`src/rtl/serial_word_loader.sv`:
```
// serial_word_loader: assembles a serial bit stream into WIDTH-bit words behind a valid/ready output.
//   i_clk        rising-edge clock
//   i_rst        synchronous active-high reset
//   i_sin        serial data bit
//   i_sin_valid  i_sin is valid this cycle
//   o_sin_ready  loader accepts a bit this cycle
//   i_sync       word-boundary marker, restarts assembly of the partial word
//   o_d_out      assembled word (holding register)
//   o_d_valid    o_d_out holds an unconsumed word
//   i_d_ready    consumer accepts o_d_out this cycle
//   o_bit_cnt    bits collected in the current partial word
//   o_ovf        sticky: a bit was offered while o_sin_ready was low
module serial_word_loader #(
    parameter int WIDTH     = 32,
    parameter bit MSB_FIRST = 1'b1
) (
    input  logic                     i_clk,
    input  logic                     i_rst,
    input  logic                     i_sin,
    input  logic                     i_sin_valid,
    output logic                     o_sin_ready,
    input  logic                     i_sync,
    output logic [WIDTH-1:0]         o_d_out,
    output logic                     o_d_valid,
    input  logic                     i_d_ready,
    output logic [$clog2(WIDTH)-1:0] o_bit_cnt,
    output logic                     o_ovf
);
    localparam int CW = $clog2(WIDTH);
    typedef enum logic {FILL, FULL} state_t;
    state_t           r_state;
    logic [WIDTH-1:0] r_sr;
    logic [CW-1:0]    r_bit_cnt;
    logic [WIDTH-1:0] r_d_out;
    logic             r_d_valid;
    logic             r_ovf;
    logic             w_accept;
    logic             w_last;
    logic             w_free;
    logic [CW-1:0]    w_cnt_base;
    logic [WIDTH-1:0] w_next_sr;
    assign o_sin_ready = (r_state == FILL) && !i_rst;
    assign w_accept    = i_sin_valid && o_sin_ready;
    // a sync bit starts a fresh word, so counting restarts from zero in that cycle
    assign w_cnt_base  = i_sync ? '0 : r_bit_cnt;
    assign w_last      = w_accept && (w_cnt_base == CW'(WIDTH - 1));
    assign w_free      = !r_d_valid || i_d_ready;
    assign w_next_sr   = MSB_FIRST ? {r_sr[WIDTH-2:0], i_sin} : {i_sin, r_sr[WIDTH-1:1]};
    assign o_d_out     = r_d_out;
    assign o_d_valid   = r_d_valid;
    assign o_bit_cnt   = r_bit_cnt;
    assign o_ovf       = r_ovf;
    always_ff @(posedge i_clk) begin
        if (i_rst) begin
            r_state   <= FILL;
            r_sr      <= '0;
            r_bit_cnt <= '0;
            r_d_out   <= '0;
            r_d_valid <= 1'b0;
            r_ovf     <= 1'b0;
        end else begin
            if (i_sin_valid && !o_sin_ready)
                r_ovf <= 1'b1;
            if (r_state == FILL) begin
                if (w_accept) begin
                    r_sr      <= w_next_sr;
                    r_bit_cnt <= w_last ? '0 : w_cnt_base + 1'b1;
                end else if (i_sync) begin
                    r_bit_cnt <= '0;
                end
                if (w_last) begin
                    if (w_free) begin
                        r_d_out   <= w_next_sr;
                        r_d_valid <= 1'b1;
                    end else begin
                        r_state <= FULL;
                    end
                end else if (r_d_valid && i_d_ready) begin
                    r_d_valid <= 1'b0;
                end
            end else if (i_d_ready) begin
                // the parked word replaces the consumed one, so d_valid stays high
                r_d_out <= r_sr;
                r_state <= FILL;
            end
        end
    end
endmodule

```
`config.mk`:
```
export PLATFORM = asap7
export DESIGN_NAME = serial_word_loader
export DESIGN_NICKNAME = d
export VERILOG_FILES = /design/src/rtl/serial_word_loader.sv
export SDC_FILE = /design/constraint.sdc
export NUM_CORES = 1
export LEC_CHECK = 0
export BUFFER_PORTS_ARGS = -buffer_cell BUFx2_ASAP7_75t_R
export CAP_MARGIN = 40
export CORE_ASPECT_RATIO = 0.7
export CORE_MARGIN = 1
export CORE_UTILIZATION = 37
export CORNER = TC
export DETAILED_ROUTE_END_ITERATION = 10
export PLACE_DENSITY = 0.67
export SLEW_MARGIN = 20
export SYNTH_ARGS = -nofsm -noshare
export SYNTH_HDL_FRONTEND = slang
export SYNTH_SLANG_ARGS = --single-unit
```
`constraint.sdc`:
```
# times in ps, capacitances in fF
create_clock -name i_clk -period 450 [get_ports i_clk]
set_input_delay 67.5 -clock i_clk [delete_from_list [all_inputs] [get_ports i_clk]]
set_output_delay 67.5 -clock i_clk [all_outputs]
set_load 10 [all_outputs]
```
==> results of run 1 <==
-- cells by family after synthesis --
family          after synthesis  share of synthesized area [%]
compound gates              148                           30.6
buf+inv                     117                           12.5
simple gates                114                           18.5
flops                        72                           38.5
-- state kept, by name, summed over array words and instances (netlist names) --
register	cells
r_state	1
r_sr	32
o_ovf	1
o_d_valid	1
o_d_out	32
o_bit_cnt	5
-- power by group through the flow --
stage	clock (mW)	sequential [mW]	combinational, mW
6_report	0.133	0.199	0.0377
2_1_floorplan	0	0.206	0.0334
3_3_place_gp	0	0.207	0.0357
5_1_grt	0.140	0.199	0.0397
3_5_place_dp	0	0.207	0.0375
4_1_cts	0.135	0.199	0.0378
-- worst max-delay path, cell delays in order, from the launching register on --
cell and delay [ps]:
DFFHQNx2 82, INVx1 38, NAND2x1 58, BUFx3 47, OAI21x1 20, BUFx3 34
AO21x2 34
-- metal layers --
metal / up-vias / routed length (um) / global-route usage (%)
M1: 1588 / - / -
M2: 2159 / 439 / 15.5
M3: 186 / 478 / 12.0
M4: 31 / 95 / 2.71
M5: 0 / 16 / 0.962
M6: 0 / 0 / 0
M7: - / 0 / 0
-- cell type report --
class	count	area [um2]
timing repair buffer	57	4.97
sequential	72	21.0
fill	707	84.7
inverter	74	3.25
clock buffer	15	1.71
multi-input combinational	262	26.8
clock inverter	1	0.0729
tap	74	2.16
-- cells in the final DEF, fill, tap and decap left out --
cell type and instances:
AO32x1 2, DFFHQNx1 71, BUFx4f 2, BUFx2 47
OR5x1 1, OAI22x1 1, OA21x2 2, AND5x1 1
OR4x1 2, BUFx12f 1, DFFHQNx2 1, NAND2x1 35
BUFx10 2, NOR2x1 32, AOI211x1 1, AO21x2 30
INVx1 73, BUFx4 9, AND2x2 5, AO21x1 8
BUFx16f 2, AO221x1 1, OA211x2 95, AND4x1 1
OR2x2 1, INVx2 1, OAI21x1 4, AND3x1 2
AOI21x1 4, BUFx3 9, OR3x1 34, INVx3 1
-- worst paths after layout --
path	startpoint	to	slack, ps
setup / recovery	r_state$_SDFF_PP0_	o_d_out[8]$_SDFFE_PP0P_	122
hold / removal	i_d_ready	r_state$_SDFF_PP0_	15
setup reg to reg	r_state$_SDFF_PP0_	o_d_out[8]$_SDFFE_PP0P_	122
hold reg to reg	o_bit_cnt[1]$_SDFFE_PP0N_	o_bit_cnt[1]$_SDFFE_PP0N_	75
-- through the flow --
| stage | std cells | power [mW] |
|---|---|---|
| 6_report | 555 | 0.370 |
| 2_1_floorplan | 451 | 0.240 |
| 5_1_grt | 555 | 0.379 |
| 4_1_cts | 555 | 0.371 |
| 3_3_place_gp | 536 | 0.242 |
| 3_5_place_dp | 539 | 0.244 |
==> flow_summary.toml, run 1 <==
[yosys]
yosys.area.top_type = "DFFHQNx1"
synth-warning-count = 1
synth-seq-area-share_pct = 38.5
async_flop_share_pct = 0
synth_cell_types = 25
yosys_register_bits = 72
synth_commonest_cells = "OA211x2 (95), INVx1 (74), DFFHQNx1 (72), NAND2x1 (35)"
synth.net_count = 457
netlist.area_leader.share_pct = 38.5
synth.area.top_cells = "DFFHQNx1 (38%), OA211x2 (20%), INVx1 (5.9%)"
synth.cell_area_um2 = 54.5
netlist_instances = 451
syn_avg_cell_area_um2 = 0.121
synth_ff_type = "DFFHQNx1"
yosysMostFrequentCell = "OA211x2"

[worst_hold_path]
whs_path_depth = 2
hold_class = "in -> reg"

[setup_path]
required_ps = 509
path_class = "reg -> reg"
reg2reg_depth = 6
cp_max_fo = 19
critPathLaunchType = "register"
arrival_ps = 387
cp-end-kind = "register"

[timing]
tns_ps = 0
rsz0062_at_grt = "false"
slew_violations = 0
hold_viol_final = 0
fin_crit_sh_pct = 72.8
period_minus_slack_ps = 328
hold_ws_ps = 15.5
slew_headroom_pct = 62.0
worst_pin_slew_ps = 121
setup_violations = 0
fmax_ghz = 3.05
skew_ps = 3.61
fin_ws_ps = 122

[clocking]
clk_path_buf_depth = 2
post_cts_resized = 0
cts_root_buffer = "BUFx4"
cts_hold_buf = 0
cts_made_buffers = 9
cts_tree = "done"
htreeDepth = 3
cts.sinks = 72
clkTransAtPathRegs_ps = 23
cts_setup_buffers = 0
clk_latency_ps = 62

[place]
dp_slack_ps = 123
dpl_cell_area_um2 = 58.1
gp_congestion = 0.519
dp_hpwl_um = 660
io_buffers = 45

[drt]
vias = 3964
wirelength_mm = 1.03
drtIter0Drc = 147
first_pass_iters = 4
wl_per_cell_um = 1.85
drcViolationCount = 0
antenna_left = 0
via_per_inst = 7.14

[outcome]
status = "finished, final reports clean"

[floorplanning]
dieHeight_um = 12.2
ios = 46
dieWidth_um = 16.5
design.core.area_um2 = 145
dieArea_um2 = 201
start_util_pct = 37.7
rows = 37

[pwr]
netSwitchingFraction_pct = 24.4
pwr-share-clk_pct = 36.1
p_leak_nw = 59.4
seqPwrFrac_pct = 53.7
peakVddDrop_mv = 1.74
pwr-share-comb_pct = 10.2
p_switching_mw = 0.0902
power_density_nw_per_um2 = 6170
p_int_mw = 0.280

[layout]
fin_area_um2 = 59.9
num_antenna_cells = 0
finalNetCount = 482
drive_gt1_share_pct = 43.2
fin_util_pct = 41.4
syn_to_final_growth_pct = 9.86

[job]
drv_cap = 0

[global_route]
grt_max_degree = 64
grt_use_total_pct = 6.37
grt_pass1_vias = 3653
gr-total-overflow = 0
grt_first_pass_wirelength_mm = 1.69
(Power assumes the default switching activity.)
==> run 2: changes to the inputs <==
--- a/config.mk
+++ b/config.mk
@@ -12,7 +12,7 @@
 export CORE_UTILIZATION = 37
 export CORNER = TC
 export DETAILED_ROUTE_END_ITERATION = 10
-export PLACE_DENSITY = 0.67
+export PLACE_DENSITY = 0.69
 export SLEW_MARGIN = 20
 export SYNTH_ARGS = -nofsm -noshare
 export SYNTH_HDL_FRONTEND = slang
==> constraint.sdc (replaced) <==
# times in ps, capacitances in fF
create_clock -name i_clk -period 270 [get_ports i_clk]
set_input_delay 40.5 -clock i_clk [delete_from_list [all_inputs] [get_ports i_clk]]
set_output_delay 40.5 -clock i_clk [all_outputs]
set_load 10 [all_outputs]
==> run 2 against run 1 <==
Sequential power is 66% higher. Register-to-register slack worse by 110 ps. Cell area is 1.9% higher. Sequential share of layout area is 0.67 points lower. Non-clock buffer count is 14 higher. Power is 68% higher. Sequential cell count stayed put. Setup slack worse by 110 ps. Utilization is 0.81 points higher. Die area stayed put. Clock power is 69% higher. Largest power group unchanged. Maximum frequency is 29% higher.
==> flow_summary.toml, run 2 (synthesis gave the netlist of run 1 again) <==
[pwr]
pwr-share-clk_pct = 36.2
peakVddDrop_mv = 2.81
p_switching_mw = 0.157
seqPwrFrac_pct = 53.3
pwr-share-comb_pct = 10.4
power_density_nw_per_um2 = 10200
p_leak_nw = 61.6
p_int_mw = 0.464
netSwitchingFraction_pct = 25.3

[timing]
slew_violations = 0
hold_ws_ps = 6.08
fmax_ghz = 3.94
period_minus_slack_ps = 254
fin_ws_ps = 16.1
hold_viol_final = 0
skew_ps = 3.44
slew_headroom_pct = 71.8
tns_ps = 0
rsz0062_at_grt = "false"
setup_violations = 0
worst_pin_slew_ps = 90.2
fin_crit_sh_pct = 94.0

[outcome]
status = "finished, final reports clean"

[place]
gp_congestion = 0.525
io_buffers = 45
dp_hpwl_um = 683
placed_cells = 548
dp_slack_ps = 6.07

[global_route]
grt_max_degree = 63
grt_pass1_vias = 3713
grt_first_pass_wirelength_mm = 1.68
gr-total-overflow = 0
grt_use_total_pct = 6.33

[clocking]
cts.sinks = 72
post_cts_resized = 0
htreeDepth = 3
cts_made_buffers = 9
clkTransAtPathRegs_ps = 23
cts_tree = "done"
cts_root_buffer = "BUFx4"
clk_latency_ps = 63
clk_path_buf_depth = 2

[setup_path]
cp_max_fo = 20
critPathLaunchType = "register"
arrival_ps = 306
path_class = "reg -> reg"
required_ps = 322
cp-end-kind = "register"
r2r_setup_slack_ps = 16

[layout]
drive_gt1_share_pct = 44.8
final_cells = 569
final_common_cell = "OA211x2"
multiInputGateArea_um2 = 26.8
n_fill_cell = 720
regArea_um2 = 21.0
syn_to_final_growth_pct = 12.0
finalNetCount = 496
fin_util_pct = 42.3
final_cell_mix = "OA211x2 (95), INVx1 (73), DFFHQNx1 (71), BUFx2 (47), NAND2x1 (35)"
num_antenna_cells = 0

[drt]
drt-m2-wl_um = 445
drtIter0Drc = 160
first_pass_iters = 3
antenna_left = 0
wl_m4_um = 99
via_per_inst = 7.04
wirelength_mm = 1.03
drcViolationCount = 0
wl_m3_um = 462
vias = 4004
wl_per_cell_um = 1.81

[floorplanning]
start_util_pct = 37.7
dieArea_um2 = 201
rows = 37
design.core.area_um2 = 145
dieHeight_um = 12.2
dieWidth_um = 16.5
ios = 46

[job]
drv_cap = 0

[worst_hold_path]
hold_class = "in -> reg"
[run 2: cell types whose count changed in the layout (fill, tap and decap cells not counted)]
| cell | delta |
|---|---|
| BUFx6f | +8 |
| BUFx3 | +6 |
| BUFx16f | -2 |
| BUFx10 | +1 |
| BUFx12f | -1 |
| INVx3 | +1 |
| INVx5 | +1 |
[run 2: worst paths after layout]
path | cells after the start | startpoint | endpoint
worst max-delay path | 5 | o_bit_cnt[2]$_SDFFE_PP0N_ | r_state$_SDFF_PP0_
worst min-delay path | 3 | i_d_ready | r_state$_SDFF_PP0_
worst max register to register | 5 | o_bit_cnt[2]$_SDFFE_PP0N_ | r_state$_SDFF_PP0_
worst min register to register | 2 | o_bit_cnt[1]$_SDFFE_PP0N_ | o_bit_cnt[1]$_SDFFE_PP0N_
[run 2: area by class of cell]
type	count	share of cell area, %
Timing Repair Buffer	71	10.0
Clock inverter	3	0.406
Multi-Input combinational cell	262	43.8
Sequential cell	72	34.4
Clock buffer	13	2.55
Tap cell	74	3.53
Inverter	74	5.32
[run 2: routing by layer]
layer | global-route usage [%] | up-vias | share of wire, %
M5 | 1.29 | 0 | 1.8
M2 | 15.4 | 2143 | 43
M7 | 0 | - | 0
M4 | 2.61 | 30 | 9.6
M6 | 0 | 0 | 0
M3 | 11.8 | 215 | 45
M1 | - | 1616 | -
[run 2: per-stage QoR]
stage,area (um2),total power [mW]
after detailed placement,58.9,0.408
after global placement,58.9,0.408
final,61.1,0.621
after global routing,61.1,0.636
after CTS,61.1,0.623
after floorplan,54.5,0.400
[run 2: critical path: stages, from the launching register on]
cell,delay (ps)
DFFHQNx1,64
OR4x1,40
OR3x1,38
BUFx3,38
OR4x1,45
AOI211x1,16
[run 2: power by group through the flow]
stage	Combinational [mW]	Sequential, mW	Clock [mW]
2_1_floorplan	0.0557	0.344	0
3_3_place_gp	0.0634	0.344	0
3_5_place_dp	0.0640	0.344	0
4_1_cts	0.0647	0.331	0.227
5_1_grt	0.0679	0.332	0.237
6_report	0.0647	0.331	0.225
[run 2: what timing repair did]
| item | CTS | global route |
|---|---|---|
| endpoints found under the setup margin | 1 | 0 |
| setup buffers | 3 | 0 |
| hold buffers | 2 | 0 |
| hold endpoints to repair | 2 | 0 |
==> run 3: changes to the inputs <==
--- a/config.mk
+++ b/config.mk
@@ -5,14 +5,13 @@
 export SDC_FILE = /design/constraint.sdc
 export NUM_CORES = 1
 export LEC_CHECK = 0
-export BUFFER_PORTS_ARGS = -buffer_cell BUFx2_ASAP7_75t_R
 export CAP_MARGIN = 40
 export CORE_ASPECT_RATIO = 0.7
-export CORE_MARGIN = 1
 export CORE_UTILIZATION = 37
 export CORNER = TC
 export DETAILED_ROUTE_END_ITERATION = 10
-export PLACE_DENSITY = 0.69
+export DONT_BUFFER_PORTS = 1
+export PLACE_DENSITY = 0.66
 export SLEW_MARGIN = 20
 export SYNTH_ARGS = -nofsm -noshare
 export SYNTH_HDL_FRONTEND = slang
==> run 3 against run 2 <==
Sequential share of layout area grew 1.8 points. Sequential power is essentially flat. Non-clock buffer count shrank 35. Via count shrank 0.92%. Routed wire length grew 4.6%. Maximum frequency shrank 3.5%. Hold slack lost 2.4 ps. Global-route usage grew 0.26 points. Combinational power shrank 13%. Critical endpoint unchanged.
==> flow_summary.toml, run 3 (synthesis gave the netlist of run 1 again) <==
[layout]
final_cells = 534
finalNetCount = 461
syn_to_final_growth_pct = 6.52
final_common_cell = "OA211x2"
num_antenna_cells = 0
final_cell_mix = "OA211x2 (95), INVx1 (73), DFFHQNx1 (71), NAND2x1 (35), OR3x1 (34)"
drive_gt1_share_pct = 40.7

[setup_path]
path_cells = "OR4x1 > OR3x1 > BUFx6f > OR4x1 > AOI211x1 > BUFx2"
arrival_ps = 317
reg2reg_depth = 6
required_ps = 324
crit_family = "simple AND/OR/NAND/NOR gates"
critPathLaunchType = "register"
crit_cells = 6
path_class = "reg -> reg"
slowest_delay_ps = 64
crit_path_frequent_cell = "OR4x1"
critPathLaunch = "o_bit_cnt[1]$_SDFFE_PP0N_"
critPathBufInv = 2
cp_max_fo = 12
cp-end-kind = "register"
r2r-start = "o_bit_cnt[1]$_SDFFE_PP0N_"
crit_path_top_delay_cell = "DFFHQNx1"

[pwr]
total_power_mw = 0.611
power_density_nw_per_um2 = 10500
peakVddDrop_mv = 2.46
p_leak_nw = 56.1

[floorplanning]
dieArea_um2 = 201
dieWidth_um = 16.5
rows = 37
dieHeight_um = 12.2
ios = 46
design.core.area_um2 = 145
start_util_pct = 37.7

[timing]
skew_ps = 3.60
hold_viol_final = 0
fmax_ghz = 3.80
period_minus_slack_ps = 263
rsz0062_at_grt = "false"
tns_ps = 0
setup_violations = 0
fin_ws_ps = 6.91
slew_violations = 0
fin_crit_sh_pct = 97.4
worst_pin_slew_ps = 117
slew_headroom_pct = 63.3

[drt]
antenna_left = 0
vias = 3967
wl_m3_um = 462
via_per_inst = 7.43
top_layer_used = "M5"
drtIter0Drc = 131
drt-m2-wl_um = 469
wl_m4_um = 121
wl_per_cell_um = 2.01
first_pass_iters = 4
drcViolationCount = 0
wirelength_mm = 1.08

[worst_hold_path]
whs_path_depth = 3
hold_class = "in -> reg"
hp-start = "i_sin_valid"

[place]
placed_cells = 506
dp_slack_ps = 21.9
gp_congestion = 0.520
io_buffers = 0
dp_hpwl_um = 661

[clocking]
cts_root_buffer = "BUFx4"
htreeDepth = 3
clk_path_buf_depth = 2
cts_made_buffers = 9
clk_latency_ps = 64
clkTransAtPathRegs_ps = 22
cts.sinks = 72
cts_setup_buffers = 0
cts_tree = "done"

[global_route]
gr-total-overflow = 0
grt_max_degree = 68
grt_first_pass_wirelength_mm = 1.71
grt_use_total_pct = 6.58
grt_pass1_vias = 3469

[job]
drv_cap = 0

[outcome]
status = "finished, final reports clean"
[run 3: path summary, 6_finish.rpt]
path | slack [ps] | endpoint
worst max register to register | 7 | r_state$_SDFF_PP0_
worst max-delay path | 7 | r_state$_SDFF_PP0_
worst min register to register | 74 | o_bit_cnt[1]$_SDFFE_PP0N_
worst min-delay path | 4 | o_bit_cnt[0]$_SDFFE_PP0N_
[run 3: metrics by stage]
stage	util (%)	cell area, um2	hold slack [ps]
after detailed placement	38.3	55.4	33.8
final	40.2	58.1	3.65
after global placement	38.3	55.4	33.8
after global routing	40.2	58.1	0.137
after floorplan	-	54.5	36.2
after CTS	40.0	57.9	1.31
[run 3: layout make-up]
cell class                      count  area [um2]
Multi-Input combinational cell    262        26.8
Fill cell                         715        86.5
Sequential cell                    72        21.0
Inverter                           74        3.25
Clock inverter                      1      0.0729
Timing Repair Buffer               36        3.15
Tap cell                           74        2.16
Clock buffer                       15        1.71
[run 3: timing repair]
action,CTS,global route
endpoints found under the setup margin,0,1
hold buffers,10,2
endpoints found under the hold margin,8,1
resized for setup,0,1
[run 3: where the power goes]
| group | total (mW) | internal, mW | switching [mW] |
|---|---|---|---|
| clock network | 0.224 | 0.113 | 0.111 |
| registers | 0.331 | 0.325 | 0.00638 |
| logic | 0.0563 | 0.0281 | 0.0281 |
[run 3: worst min-delay path, cell delays in order]
cell and delay (ps):
OAI21x1 6, AO32x1 17, AND2x2 18
[run 3: routing by layer]
layer | vias to the layer above | track usage [%]
M1 | 1546 | -
M2 | 2154 | 16.9
M3 | 234 | 11.2
M4 | 33 | 2.99
M5 | 0 | 1.43
M6 | 0 | 0
M7 | - | 0
